**src/rtl/trap_collector.sv**
```systemverilog
// Collects exception causes at IF/ID/EX/MEM, carries them down the pipeline with
// each instruction, and resolves one exception, interrupt or mret report at MEM.
module trap_collector #(
  parameter logic [31:0] RESET_PC    = 32'h0000_0000,
  parameter int          BUSY_CYCLES = 2
) (
  input  logic        clk,
  input  logic        rst,
  input  logic        if_valid,
  input  logic [31:0] if_pc,
  input  logic        if_access_fault,
  input  logic        id_illegal,
  input  logic        id_ebreak,
  input  logic        id_ecall,
  input  logic        id_mret,
  input  logic        ex_ld_misaligned,
  input  logic        ex_st_misaligned,
  input  logic        l_access_fault_in,
  input  logic        s_access_fault_in,
  input  logic        stall_FD,
  input  logic        stall_DE,
  input  logic        stall_EM,
  input  logic        flush_FD,
  input  logic        flush_DE,
  input  logic        flush_EM,
  input  logic        trap_flush,
  input  logic        mstatus_mie,
  input  logic        ext_irq,
  output logic        illegal_inst,
  output logic        l_access_fault,
  output logic        s_access_fault,
  output logic        ecall_m,
  output logic        mret,
  output logic        interrupt,
  output logic [31:0] trap_cause,
  output logic [31:0] trap_pc
);

  localparam int BW = (BUSY_CYCLES < 1) ? 1 : $clog2(BUSY_CYCLES + 1);

  typedef struct packed {
    logic        valid;
    logic        exc;
    logic [3:0]  code;
    logic        mret;
    logic [31:0] pc;
  } rec_t;

  localparam rec_t REC_RESET = '{valid: 1'b0, exc: 1'b0, code: 4'd0, mret: 1'b0, pc: RESET_PC};

  function automatic rec_t bubble(input rec_t r);
    rec_t b;
    b       = r;
    b.valid = 1'b0;
    b.exc   = 1'b0;
    b.mret  = 1'b0;
    return b;
  endfunction

  rec_t          d_q, e_q, m_q;
  rec_t          d_next, e_next, m_next;
  logic [BW-1:0] busy_q;
  logic          sync1_q, sync2_q, sync3_q, irq_pend_q;
  logic          irq_rise, rpt_irq, rpt_exc, rpt_accept;
  logic [3:0]    rpt_code;

  always_comb begin : stage_load
    // NOTE: every signal driven here gets a full default first, so no path can infer a latch.
    d_next = '{valid: if_valid, exc: if_access_fault, code: 4'd1, mret: 1'b0, pc: if_pc};

    // The oldest cause wins: later stages only annotate records that are still clean.
    e_next = d_q;
    if (!d_q.exc) begin
      if (id_illegal) begin
        e_next.exc  = 1'b1;
        e_next.code = 4'd2;
      end else if (id_ebreak) begin
        e_next.exc  = 1'b1;
        e_next.code = 4'd3;
      end else if (id_ecall) begin
        e_next.exc  = 1'b1;
        e_next.code = 4'd11;
      end else if (id_mret) begin
        e_next.mret = 1'b1;
      end
    end
    if (stall_FD) e_next = bubble(d_q);

    m_next = e_q;
    if (!e_q.exc) begin
      if (ex_ld_misaligned) begin
        m_next.exc  = 1'b1;
        m_next.code = 4'd4;
      end else if (ex_st_misaligned) begin
        m_next.exc  = 1'b1;
        m_next.code = 4'd6;
      end
    end
    if (stall_DE) m_next = bubble(e_q);
  end

  always_ff @(posedge clk or posedge rst) begin : stage_regs
    // NOTE: all sequential state uses non-blocking assignments so every register samples pre-edge values.
    if (rst) begin
      d_q <= REC_RESET;
      e_q <= REC_RESET;
      m_q <= REC_RESET;
    end else begin
      if (trap_flush || flush_FD) d_q <= bubble(d_q);
      else if (!stall_FD)         d_q <= d_next;

      if (trap_flush || flush_DE) e_q <= bubble(e_q);
      else if (!stall_DE)         e_q <= e_next;

      if (trap_flush || flush_EM) m_q <= bubble(m_q);
      else if (!stall_EM)         m_q <= m_next;
    end
  end

  always_comb begin : resolve
    rpt_irq        = 1'b0;
    rpt_exc        = 1'b0;
    rpt_code       = 4'd0;
    illegal_inst   = 1'b0;
    l_access_fault = 1'b0;
    s_access_fault = 1'b0;
    ecall_m        = 1'b0;
    mret           = 1'b0;
    interrupt      = 1'b0;
    trap_cause     = 32'd0;
    trap_pc        = m_q.pc;

    if (m_q.valid && busy_q == '0) begin
      if (irq_pend_q && mstatus_mie) begin
        rpt_irq = 1'b1;
      end else if (m_q.exc) begin
        rpt_exc  = 1'b1;
        rpt_code = m_q.code;
      end else if (l_access_fault_in) begin
        rpt_exc  = 1'b1;
        rpt_code = 4'd5;
      end else if (s_access_fault_in) begin
        rpt_exc  = 1'b1;
        rpt_code = 4'd7;
      end else if (m_q.mret) begin
        mret = 1'b1;
      end
    end

    if (rpt_irq) begin
      interrupt  = 1'b1;
      trap_cause = 32'h8000_000B;
    end else if (rpt_exc) begin
      trap_cause = {28'd0, rpt_code};
      case (rpt_code)
        4'd2, 4'd3:       illegal_inst   = 1'b1;
        4'd11:            ecall_m        = 1'b1;
        4'd1, 4'd4, 4'd5: l_access_fault = 1'b1;
        4'd6, 4'd7:       s_access_fault = 1'b1;
        default:          ;
      endcase
    end
  end

  // A report is consumed only on a cycle where M advances; while M is held it stays visible.
  assign rpt_accept = (rpt_irq | rpt_exc) & ~stall_EM;
  assign irq_rise   = sync2_q & ~sync3_q;

  always_ff @(posedge clk or posedge rst) begin : irq_busy_regs
    if (rst) begin
      sync1_q    <= 1'b0;
      sync2_q    <= 1'b0;
      sync3_q    <= 1'b0;
      irq_pend_q <= 1'b0;
      busy_q     <= '0;
    end else begin
      sync1_q <= ext_irq;
      sync2_q <= sync1_q;
      sync3_q <= sync2_q;

      if (irq_rise)                  irq_pend_q <= 1'b1;
      else if (rpt_irq && rpt_accept) irq_pend_q <= 1'b0;

      if (rpt_accept)        busy_q <= BW'(BUSY_CYCLES);
      else if (busy_q != '0) busy_q <= busy_q - BW'(1);
    end
  end

endmodule

```
**config.mk**
```make
export PLATFORM = asap7
export DESIGN_NAME = trap_collector
export DESIGN_NICKNAME = d
export VERILOG_FILES = /design/src/rtl/trap_collector.sv
export SDC_FILE = /design/constraint.sdc
export NUM_CORES = 1
export LEC_CHECK = 0
export BUFFER_PORTS_ARGS = -buffer_cell BUFx2_ASAP7_75t_R
export CORE_MARGIN = 1
export CORE_UTILIZATION = 50
export CORNER = TC
export DETAILED_ROUTE_END_ITERATION = 10
export GPL_ROUTABILITY_DRIVEN = 0
export PLACE_DENSITY = 0.84
export SETUP_SLACK_MARGIN = 40.0
export SLEW_MARGIN = 15
export SYNTH_ARGS = -nofsm -noshare
export SYNTH_HDL_FRONTEND = slang
export SYNTH_SLANG_ARGS = --single-unit
```
**constraint.sdc**
```tcl
# times in ps, capacitances in fF
create_clock -name clk -period 445 [get_ports clk]
set_input_delay 89 -clock clk [delete_from_list [all_inputs] [get_ports clk]]
set_output_delay 89 -clock clk [all_outputs]
set_load 1 [all_outputs]
```
Word level (Yosys, flattened, before mapping)
Cells that the tools add are included.
{"block": "op_classes", "n_addsub": 1, "mul": 0, "div_mod_pow": 0, "n_lt_le_gt_ge": 0, "eq_ne": 11, "n_shift": 0, "mux": 56, "bitwise_logic": 10, "reduce_logical": 16}
{"cell": "39-bit 2-to-1 mux", "n": 8}
{"cell": "1-bit 2-to-1 mux", "n": 32}
{"cell": "32-bit 2-to-1 mux", "n": 1}
{"cell": "5-bit 2-to-1 mux", "n": 6}
{"cell": "4-bit by 3-bit equality test with 1-bit output (second input constant)", "n": 4}
{"cell": "4-bit 2-to-1 mux", "n": 4}
{"cell": "4-bit by 2-bit equality test with 1-bit output (second input constant)", "n": 2}
{"cell": "1-bit NOT", "n": 7}
{"cell": "3-bit 2-to-1 mux", "n": 2}
{"cell": "6-bit 2-to-1 mux", "n": 1}
{"cell": "2-bit by 1-bit != test with 1-bit output (second input constant)", "n": 3}
{"cell": "2-bit AND reduction", "n": 3}
{"cell": "2-bit nonzero test", "n": 3}
{"cell": "4-bit by 1-bit equality test with 1-bit output (second input constant)", "n": 1}
{"cell": "4-bit equality test (second input constant)", "n": 1}
{"cell": "2-bit 2-to-1 mux", "n": 2}
{"cell": "2-bit OR reduction", "n": 2}
{"cell": "1-bit logical AND", "n": 3}
{"cell": "1-bit logical OR", "n": 3}
{"cell": "3-bit OR reduction", "n": 1}
{"cell": "1-bit bitwise AND", "n": 2}
{"cell": "2-bit logical NOT", "n": 1}
{"cell": "2-bit by 1-bit subtractor with 2-bit output (second input constant)", "n": 1}
{"cell": "1-bit OR", "n": 1}
{"block": "totals", "reg_bits": 120, "latchBits": 0, "ramBits": 0, "mem_bits_ro": 0, "input_bits": 53, "out_inout_bits": 70, "word_cells": 114, "mem_count": 0}

Logic depth before layout (Yosys ltp)
Gate-level depths: netlist (run 1).
{"block": "depth", "word_depth": 10, "depth_mapped": 6, "depth_no_buf": 4}

Least setup slack after synthesis (run 1)
No wires, ideal clock.
{"block": "synth_timing", "path_kind": "reg-to-output", "from": "register m_q[37] (netlist bit)", "to": "output port ecall_m", "arrival_time_ps": 205.2, "required_time_ps": 356.0, "slack_ps": 150.8, "path_stages_with_launch": 5, "path_buffers": 0, "cell_sequence": "DFFASRHQNx1 > INVx2 > OR3x1 > AND3x1 > AND5x1"}
{"block": "synth_between", "elab_chain_cells": 7, "word_cells_on_any_way": 10, "cone_classes": "eq/ne: 1; mux: 9"}
{"item": "from (decl)", "line_no": "60", "text": "rec_t d_q, e_q, m_q;"}
{"item": "from (signal assigned)", "line_no": "115", "text": "if (trap_flush || flush_EM) m_q <= bubble(m_q);"}
{"item": "from (signal assigned)", "line_no": "116", "text": "else if (!stall_EM) m_q <= m_next;"}
{"item": "4-bit 2-to-1 mux", "line_no": "136", "text": "end else if (m_q.exc) begin"}
{"item": "4-bit 2-to-1 mux", "line_no": "134", "text": "if (irq_pend_q && mstatus_mie) begin"}
{"item": "4-bit 2-to-1 mux", "line_no": "133", "text": "if (m_q.valid && busy_q == '0) begin"}
{"item": "4-bit equality test", "line_no": "155", "text": "case (rpt_code)"}
{"item": "1-bit 2-to-1 mux", "line_no": "155"}
{"item": "1-bit 2-to-1 mux *", "line_no": "153", "text": "end else if (rpt_exc) begin"}
{"item": "1-bit 2-to-1 mux *", "line_no": "150", "text": "if (rpt_irq) begin"}
{"item": "to (decl)", "line_no": "32", "text": "output logic ecall_m,"}
Mark *: on every way between the ends. The rest lies on a longest branch, timed or not.

Final worst setup path (run 1)
{"block": "layout_timing", "from": "register m_q[38] (netlist bit)", "to": "output port ecall_m"}
{"block": "layout_between", "elab_chain_cells": 6, "word_cells_on_any_way": 8, "cone_classes": "eq/ne: 1; mux: 6; reduce/logical: 1"}
{"item": "1-bit logical AND *", "line_no": "133"}
{"item": "4-bit 2-to-1 mux", "line_no": "133"}
{"item": "4-bit equality test", "line_no": "155"}
{"item": "1-bit 2-to-1 mux", "line_no": "155"}
{"item": "1-bit 2-to-1 mux", "line_no": "153"}
{"item": "1-bit 2-to-1 mux *", "line_no": "150"}
Marked as above.

==> impl_metrics.yaml, run 1 <==
sta:
  drv_slew: 0
  fin_crit_ps: 390
  finalHoldViolCount: 0
  timing.fmax_mhz: 2560
  tns_ps: 0
  finClkSkew_ps: 4.34
  slew_headroom_pct: 40.0
  rsz0062_at_grt: "false"
  period_share_pct: 87.7
  worst_slew_pin_slew_ps: 192
  setup_viol: 0
  fin_ws_ps: 54.7
global_route:
  grt_pass1_vias: 4823
  grt_pass1_wl_um: 2250
  gr-total-overflow: 0
  grt_max_degree: 66
  globalRouteTotalUtil_pct: 8.20
  use_m4_pct: 3.35
  top_usage_layer: "M2"
  gr-usage-m3_pct: 16.6
  use_m2_pct: 16.6
power_and_ir_drop:
  seq_power_share_pct: 43.6
  leakagePower_uw: 0.0685
  power_frac_comb_pct: 17.2
  p_switching_uw: 225
  p_per_area_nw_per_um2: 9250
  clkPwrFrac_pct: 39.2
  peakVddDrop_mv: 2.82
  swShare_pct: 25.3
  internal-power_uw: 664
  fin_total_pwr_uw: 888
setup_path:
  worstPathRequired_ps: 356
  cp_cell_sequence: "INVx1 -> AND3x2 -> AND3x2 -> AND5x1 -> BUFx2"
  critical_path_class: "reg -> out"
  cp_data_arrival_time_ps: 301
  cp-end-kind: "output port"
  crit_family: "simple AND/OR/NAND/NOR gates"
  cp_max_fo: 6
  critPathMostFrequentCell: "AND3x2"
  max_stage_delay_ps: 62
  cp-start-kind: "register"
  critPathBufInv: 2
  cp_slowest_cell: "DFFASRHQNx1"
floorplan:
  rows: 46
  die_h_um: 14.7
  die-area_um2: 216
  initial_core_util_pct: 51.5
  die_width_um: 14.7
  io_pins: 123
  core_um2: 157
place:
  dpl_worst_slack_ps: 120
  hpwl_um: 987
  dp_cells: 783
  io_buffers: 95
routing:
  route.detailed.drc: 0
  drt_iter0_drc: 110
  drt_first_pass_iters: 4
  viasPerCell: 6.05
  wl_per_cell_um: 1.67
  ant_nets: 0
  routed_wl_um: 1360
  num_vias: 4915
synthesis:
  synth_area_um2: 80.8
  async_flop_share_pct: 100
  yosysTopAreaCellShare_pct: 55.4
  syn_area_per_cell_um2: 0.153
  synth_common_cells: "DFFASRHQNx1, NAND2x1, OA21x2"
  synth_largest_area_cell: "DFFASRHQNx1"
  synth_seq_cells: 118
  synth-main-ff-cell: "DFFASRHQNx1"
  synth_area_leaders: "DFFASRHQNx1, OA21x2, NAND2x1"
  yosys.cell_count.top_type: "DFFASRHQNx1"
  yosys_warnings: 1
  seq_area_frac_synth_pct: 55.4
  syn_inst: 527
  ys_types: 30
cts:
  cts_buffers: 17
  cts_max_path_buffers: 2
  htree_levels: 4
  clk_pin_slew_ps: 13
  cts_sinks: 118
  clk_latency_ps: 82
  clockRootBuffer: "BUFx4"
  cts_tree: "built"
job:
  maxCapViolCount: 0
cells_and_area:
  drive_gt1_share_pct: 35.0
  stdcell_count: 812
  nets: 764
  syn_to_final_growth_pct: 18.9
  fill_cells: 780
  n_antenna_cell: 0
hold_path:
  hold_path.class: "in -> reg"
run_status:
  status: "completed"
## power by group through the flow
stage / combinational, uW / sequential [uW] / clock, uW
floorplan: 137 / 390 / 0
global placement: 150 / 392 / 0
detailed placement: 153 / 393 / 0
CTS: 154 / 388 / 352
global route: 163 / 391 / 363
finish: 153 / 387 / 348
## layout by cell type, fill, tap and decap left out, drive strengths merged, types with 2 or more instances in the layout
master / instances
OAI21: 7
OAI22: 3
AO32: 2
OR2: 5
AND2: 39
OR3: 9
INV: 51
TIELO: 27
NAND2: 71
BUF: 131
AOI21: 33
OA21: 69
DFFASRHQN: 118
TIEHI: 118
AND5: 4
AO21: 11
AND3: 6
NOR2: 10
OA211: 2
## cell families after synthesis
| family | Yosys count | share of synthesized area, % |
|---|---|---|
| buffers and inverters | 132 | 11.2 |
| DFF | 118 | 55.4 |
| AOI/OAI and AO/OA | 127 | 16.8 |
| other | 2 | 0.108 |
| and+or+nand+nor | 148 | 16.6 |
## flip-flops by register name (all words and copies together) (netlist names)
register    cells
busy_q          2
d_q            35
e_q            38
irq_pend_q      1
m_q             7
sync1_q         1
sync2_q         1
sync3_q         1
trap_pc        32
## routing by layer
metal	vias up	wire length, um
M2	2692	451
M5	0	84
M3	285	696
M6	0	0
M4	92	125
M1	1846	-
M7	-	0
## area by class of cell
cell class	count	area, um^2	share of cell area [%]
tie cells	145	6.34	6.60
clock buffers	27	5.10	5.31
flip-flops and latches	118	44.7	46.6
multi-input cells	275	27.0	28.1
clock inverters	1	0.0729	0.0759
well taps	92	2.68	2.79
repair buffers	104	7.89	8.21
inverters	50	2.23	2.32
## path summary, 6_finish.rpt
kind,cells past startpoint,start,endpoint,slack (ps)
worst max-delay path,5,m_q[38]$_DFFE_PP0P_,ecall_m,55
worst min-delay path,1,ext_irq,sync1_q$_DFF_PP0_,8
worst min register to register,1,sync2_q$_DFF_PP0_,sync3_q$_DFF_PP0_,47
max in group asynchronous,3,rst,e_q[15]$_DFFE_PP0P_,280
min in group asynchronous,2,rst,trap_pc[20]$_DFFE_PP0P_,36
worst max register to register,3,e_q[37]$_DFFE_PP0P_,m_q[33]$_DFFE_PP0P_,251
## what timing repair did
| item | 4_1_cts | 5_1_grt |
|---|---|---|
| resized for setup | 0 | 2 |
| hold buffers | 0 | 0 |
| setup buffers | 1 | 0 |
| setup endpoints to repair | 1 | 1 |
## stage by stage
step                      instance area (um^2)  util (%)  hold slack, ps
after floorplan                           87.1         -            46.6
after detailed placement                  90.7      57.8            47.8
final                                     96.0      61.2            8.43
after global routing                      96.0      61.2            2.87
after CTS                                 96.0      61.2            6.92
after global placement                    90.7      57.8            47.5
Power figures use the tool's default switching activity.
==> run 2: changes to the inputs <==
--- a/config.mk
+++ b/config.mk
@@ -7,11 +7,11 @@
 export LEC_CHECK = 0
 export BUFFER_PORTS_ARGS = -buffer_cell BUFx2_ASAP7_75t_R
 export CORE_MARGIN = 1
-export CORE_UTILIZATION = 50
+export CORE_UTILIZATION = 40
 export CORNER = TC
 export DETAILED_ROUTE_END_ITERATION = 10
 export GPL_ROUTABILITY_DRIVEN = 0
-export PLACE_DENSITY = 0.84
+export PLACE_DENSITY = 0.72
 export SETUP_SLACK_MARGIN = 40.0
 export SLEW_MARGIN = 15
 export SYNTH_ARGS = -nofsm -noshare
==> impl_metrics.yaml, run 2 (synthesis gave the netlist of run 1 again) <==
run_status:
  status: "completed"
setup_path:
  cp-start-kind: "register"
  critical_path_class: "reg -> out"
  cp-end-kind: "output port"
  cp_data_arrival_time_ps: 300
  cp_max_fo: 6
  critPathBufInv: 2
  cp_cell_sequence: "INVx1 -> AND3x1 -> AND3x2 -> AND5x1 -> BUFx2"
  crit_family: "simple AND/OR/NAND/NOR gates"
  worstPathRequired_ps: 356
  max_stage_delay_ps: 60
  cp_slowest_cell: "DFFASRHQNx1"
floorplan:
  die-area_um2: 263
  io_pins: 123
  die_width_um: 16.2
  die_h_um: 16.2
  initial_core_util_pct: 40.7
  core_um2: 199
  rows: 52
routing:
  route.detailed.drc: 0
  drt_iter0_drc: 121
  wl_m3_um: 604
  viasPerCell: 5.81
  num_vias: 4800
  drt_first_pass_iters: 3
  ant_nets: 0
  wl_m4_um: 127
  wl_per_cell_um: 1.62
  m2Wirelength_um: 518
  routed_wl_um: 1330
sta:
  finalHoldViolCount: 0
  finClkSkew_ps: 4.65
  timing.fmax_mhz: 2570
  slew_headroom_pct: 55.7
  worst_slew_pin_slew_ps: 142
  tns_ps: 0
  period_share_pct: 87.4
  rsz0062_at_grt: "false"
  fin_crit_ps: 389
  drv_slew: 0
  setup_viol: 0
cts:
  cts_buffers: 17
  cts_sinks: 118
  holdBufCountCts: 0
  clockRootBuffer: "BUFx4"
  htree_levels: 4
  clk_latency_ps: 82
  cts_tree: "built"
  clk_pin_slew_ps: 14
  cts_max_path_buffers: 2
cells_and_area:
  nets: 763
  final_cell_area_um2: 96.1
  fill_cells: 1068
  stdcell_count: 826
  mostFrequentLayoutCells: "DFFASRHQNx1, TIEHIx1, BUFx2"
  n_antenna_cell: 0
  drive_gt1_share_pct: 35.0
  top_register: "e_q"
  largest_reg_flops: 38
  syn_to_final_growth_pct: 19.0
  seqCellArea_um2: 44.7
  multiInputGateArea_um2: 27.0
power_and_ir_drop:
  peakVddDrop_mv: 2.53
  p_per_area_nw_per_um2: 9130
  leakagePower_uw: 0.0680
  fin_total_pwr_uw: 878
place:
  hpwl_um: 953
  dp_cells: 794
  io_buffers: 95
  post_dp_cell_area_um2: 91.0
global_route:
  grt_pass1_vias: 4681
  grt_max_degree: 66
  grt_pass1_wl_um: 2240
  gr-total-overflow: 0
  globalRouteTotalUtil_pct: 6.64
job:
  maxCapViolCount: 0
hold_path:
  hold_path.class: "in -> reg"
-- run 2: changes by cell type in the layout (fill, tap and decap cells not counted), sizes merged --
cell  before  now
INV       51   56
BUF      131  128
-- run 2: report_power, final --
group	switching, uW	internal [uW]
clock	127	213
sequential	34.8	352
combinational	72.8	78.6
-- run 2: path summary, 6_finish.rpt --
| check | endpoint | from | cells past startpoint | slack, ps |
|---|---|---|---|---|
| worst max-delay path | ecall_m | m_q[38]$_DFFE_PP0P_ | 5 | 56 |
| worst min-delay path | sync1_q$_DFF_PP0_ | ext_irq | 1 | 9 |
| worst max register to register | m_q[36]$_DFFE_PP0P_ | e_q[37]$_DFFE_PP0P_ | 3 | 254 |
| worst min register to register | sync2_q$_DFF_PP0_ | sync1_q$_DFF_PP0_ | 1 | 43 |
| max in group asynchronous | e_q[17]$_DFFE_PP0P_ | rst | 3 | 291 |
| min in group asynchronous | trap_pc[26]$_DFFE_PP0P_ | rst | 2 | 34 |
-- run 2: metrics by stage --
stage,hold WS [ps],setup slack (ps),utilization (%)
after global routing,2.10,40.4,48.4
final,9.27,56.0,48.4
after detailed placement,47.5,122,45.8
after global placement,46.8,123,45.8
after floorplan,46.6,151,-
after CTS,5.66,49.0,48.4
-- run 2: cell type report --
class / count / area share (%)
inverters: 50 / 2.32
flip-flops and latches: 118 / 46.5
clock inverters: 6 / 0.470
tie cells: 145 / 6.60
repair buffers: 103 / 8.11
well taps: 104 / 3.15
clock buffers: 25 / 4.76
multi-input cells: 275 / 28.1
-- run 2: per-layer routing --
| metal | part of all wire (%) | vias up | global-route usage (%) |
|---|---|---|---|
| M2 | 39 | 2624 | 15.0 |
| M1 | - | 1847 | - |
| M5 | 6.2 | 0 | 3.37 |
| M7 | 0 | - | 0 |
| M3 | 45 | 244 | 11.9 |
| M4 | 9.5 | 85 | 2.75 |
| M6 | 0 | 0 | 0 |
-- run 2: repair_timing --
action	4_1_cts	5_1_grt
pin swaps	0	0
setup buffers	1	0
resized for setup	0	1
endpoints found under the setup margin	1	1
==> run 3: changes to the inputs <==
--- a/config.mk
+++ b/config.mk
@@ -5,12 +5,15 @@
 export SDC_FILE = /design/constraint.sdc
 export NUM_CORES = 1
 export LEC_CHECK = 0
+export ABC_AREA = 1
 export BUFFER_PORTS_ARGS = -buffer_cell BUFx2_ASAP7_75t_R
 export CORE_MARGIN = 1
 export CORE_UTILIZATION = 40
 export CORNER = TC
+export CTS_BUF_LIST = BUFx8_ASAP7_75t_R
 export DETAILED_ROUTE_END_ITERATION = 10
 export GPL_ROUTABILITY_DRIVEN = 0
+export HOLD_SLACK_MARGIN = 12.0
 export PLACE_DENSITY = 0.72
 export SETUP_SLACK_MARGIN = 40.0
 export SLEW_MARGIN = 15
==> impl_metrics.yaml, run 3 <==
sta:
  slew_headroom_pct: 47.3
  tns_ps: 0
  rsz0062_at_grt: "false"
  timing.fmax_mhz: 2570
  fin_crit_ps: 390
  setup_viol: 0
  finClkSkew_ps: 4.32
  drv_slew: 0
  finalHoldViolCount: 0
  period_share_pct: 87.5
  worst_slew_pin_slew_ps: 169
synthesis:
  syn_inst: 564
  ys_types: 31
  yosysTopAreaCellShare_pct: 54.7
  syn_area_per_cell_um2: 0.145
  synth_area_leaders: "DFFASRHQNx1, NOR2x1, AO21x1"
  async_flop_share_pct: 100
  yosys_warnings: 1
  synth_largest_area_cell: "DFFASRHQNx1"
  yosys.cell_count.top_type: "DFFASRHQNx1"
  seq_area_frac_synth_pct: 54.7
  synth_area_um2: 81.8
  synth_common_cells: "DFFASRHQNx1, NOR2x1, INVx1"
  synth-main-ff-cell: "DFFASRHQNx1"
  synth_seq_cells: 118
cts:
  cts-resized-gates: 0
  cts_setup_buffers: 0
  cts_sinks: 118
  clockRootBuffer: "BUFx8"
  cts_max_path_buffers: 2
  holdBufCountCts: 0
  cts_tree: "built"
  cts_buffers: 17
  htree_levels: 4
  clk_latency_ps: 63
  clk_pin_slew_ps: 15
place:
  post_dp_cell_area_um2: 91.1
  io_buffers: 95
  hpwl_um: 923
  dp_cells: 827
cells_and_area:
  top_register: "e_q"
  fill_cells: 1056
  final_cell_area_um2: 95.7
  stdcell_count: 859
  syn_to_final_growth_pct: 17.0
  nets: 795
  largest_reg_flops: 38
  drive_gt1_share_pct: 21.2
  n_antenna_cell: 0
  mostFrequentLayoutCells: "DFFASRHQNx1, TIEHIx1, NOR2x1"
floorplan:
  initial_core_util_pct: 40.9
  die-area_um2: 266
  core_um2: 200
  die_width_um: 16.3
  io_pins: 123
  die_h_um: 16.3
  rows: 52
setup_path:
  critical_path_class: "reg -> out"
  worstPathRequired_ps: 356
  cp_max_fo: 8
  cp-start-kind: "register"
  crit_start: "m_q[37]$_DFFE_PP0P_"
  cp_data_arrival_time_ps: 301
  cp-end-kind: "output port"
  r2r_start: "busy_q[1]$_DFFE_PP0P_"
routing:
  wl_per_cell_um: 1.53
  m2Wirelength_um: 505
  viasPerCell: 5.56
  route.detailed.drc: 0
  ant_nets: 0
  routed_wl_um: 1310
  num_vias: 4774
  drt_first_pass_iters: 3
  wl_m4_um: 119
  wl_m3_um: 594
  drt_iter0_drc: 93
power_and_ir_drop:
  p_per_area_nw_per_um2: 8580
  fin_total_pwr_uw: 821
  peakVddDrop_mv: 2.16
  leakagePower_uw: 0.0565
job:
  maxCapViolCount: 0
global_route:
  grt_max_degree: 68
  grt_pass1_vias: 4618
  grt_pass1_wl_um: 2140
  globalRouteTotalUtil_pct: 6.34
  gr-total-overflow: 0
hold_path:
  min_from: "ext_irq"
  hold_path.class: "in -> reg"
run_status:
  status: "completed"
run 3: cell count changes in the layout (fill, tap and decap cells not counted), moves of 5 or more:
cell	change
OA21x2	-66
BUFx8	+17
OAI22x1	+6
AO21x2	+12
INVx4	+5
AO21x1	+75
NOR2x1	+96
AND2x2	-37
NAND2x1	-59
BUFx10	-20
INVx1	+40
AOI21x1	-32
run 3: path summary, 6_finish.rpt:
check,slack (ps),depth (start not counted),to
worst max-delay path,55,4,l_access_fault
worst min-delay path,27,1,sync1_q$_DFF_PP0_
worst max register to register,230,5,irq_pend_q$_DFFE_PP0P_
worst min register to register,43,1,sync2_q$_DFF_PP0_
max in group asynchronous,289,3,e_q[28]$_DFFE_PP0P_
min in group asynchronous,47,2,e_q[11]$_DFFE_PP0P_
run 3: cells by family after synthesis:
group / Yosys count / synth area share, %
flops: 118 / 54.7
buf+inv: 176 / 14.1
compound gates: 124 / 14.8
other cells: 2 / 0.107
simple gates: 144 / 16.3
run 3: layout make-up:
cell class | count | area (um^2) | area share, %
clock buffer | 18 | 3.15 | 3.29
timing repair buffer | 99 | 7.33 | 7.66
multi-input combinational | 268 | 25.5 | 26.6
tie | 145 | 6.34 | 6.63
inverter | 93 | 4.20 | 4.39
sequential | 118 | 44.7 | 46.7
tap | 104 | 3.03 | 3.17
clock inverter | 14 | 1.44 | 1.51
run 3: where the power goes:
| part | leakage (uW) | internal [uW] | total [uW] | switching (uW) |
|---|---|---|---|---|
| sequential | 0.0196 | 326 | 361 | 34.9 |
| combinational | 0.0311 | 85.1 | 169 | 83.4 |
| clock | 0.00574 | 152 | 291 | 140 |
run 3: per-layer routing:
metal,part of all wire (%),up-vias,global-route usage (%)
M3,45,220,11.9
M4,9.1,89,3.39
M1,-,1893,-
M2,39,2572,13.3
M5,6.9,0,2.95
M7,0,-,0
M6,0,0,0
run 3: per-stage QoR:
step / hold slack (ps) / worst slack (ps) / utilization [%]
2_1_floorplan: 46.6 / 148 / -
3_3_place_gp: 46.8 / 104 / 45.5
3_5_place_dp: 47.7 / 101 / 45.5
4_1_cts: 24.3 / 53.3 / 47.8
5_1_grt: 22.6 / 43.2 / 47.8
6_report: 26.9 / 55.4 / 47.8
run 3: worst max-delay path, cell delays in order (launching register included):
cell and delay [ps]:
DFFASRHQNx1 93, NAND3x1 53, NAND3x1 44, AOI211x1 22
BUFx2 23
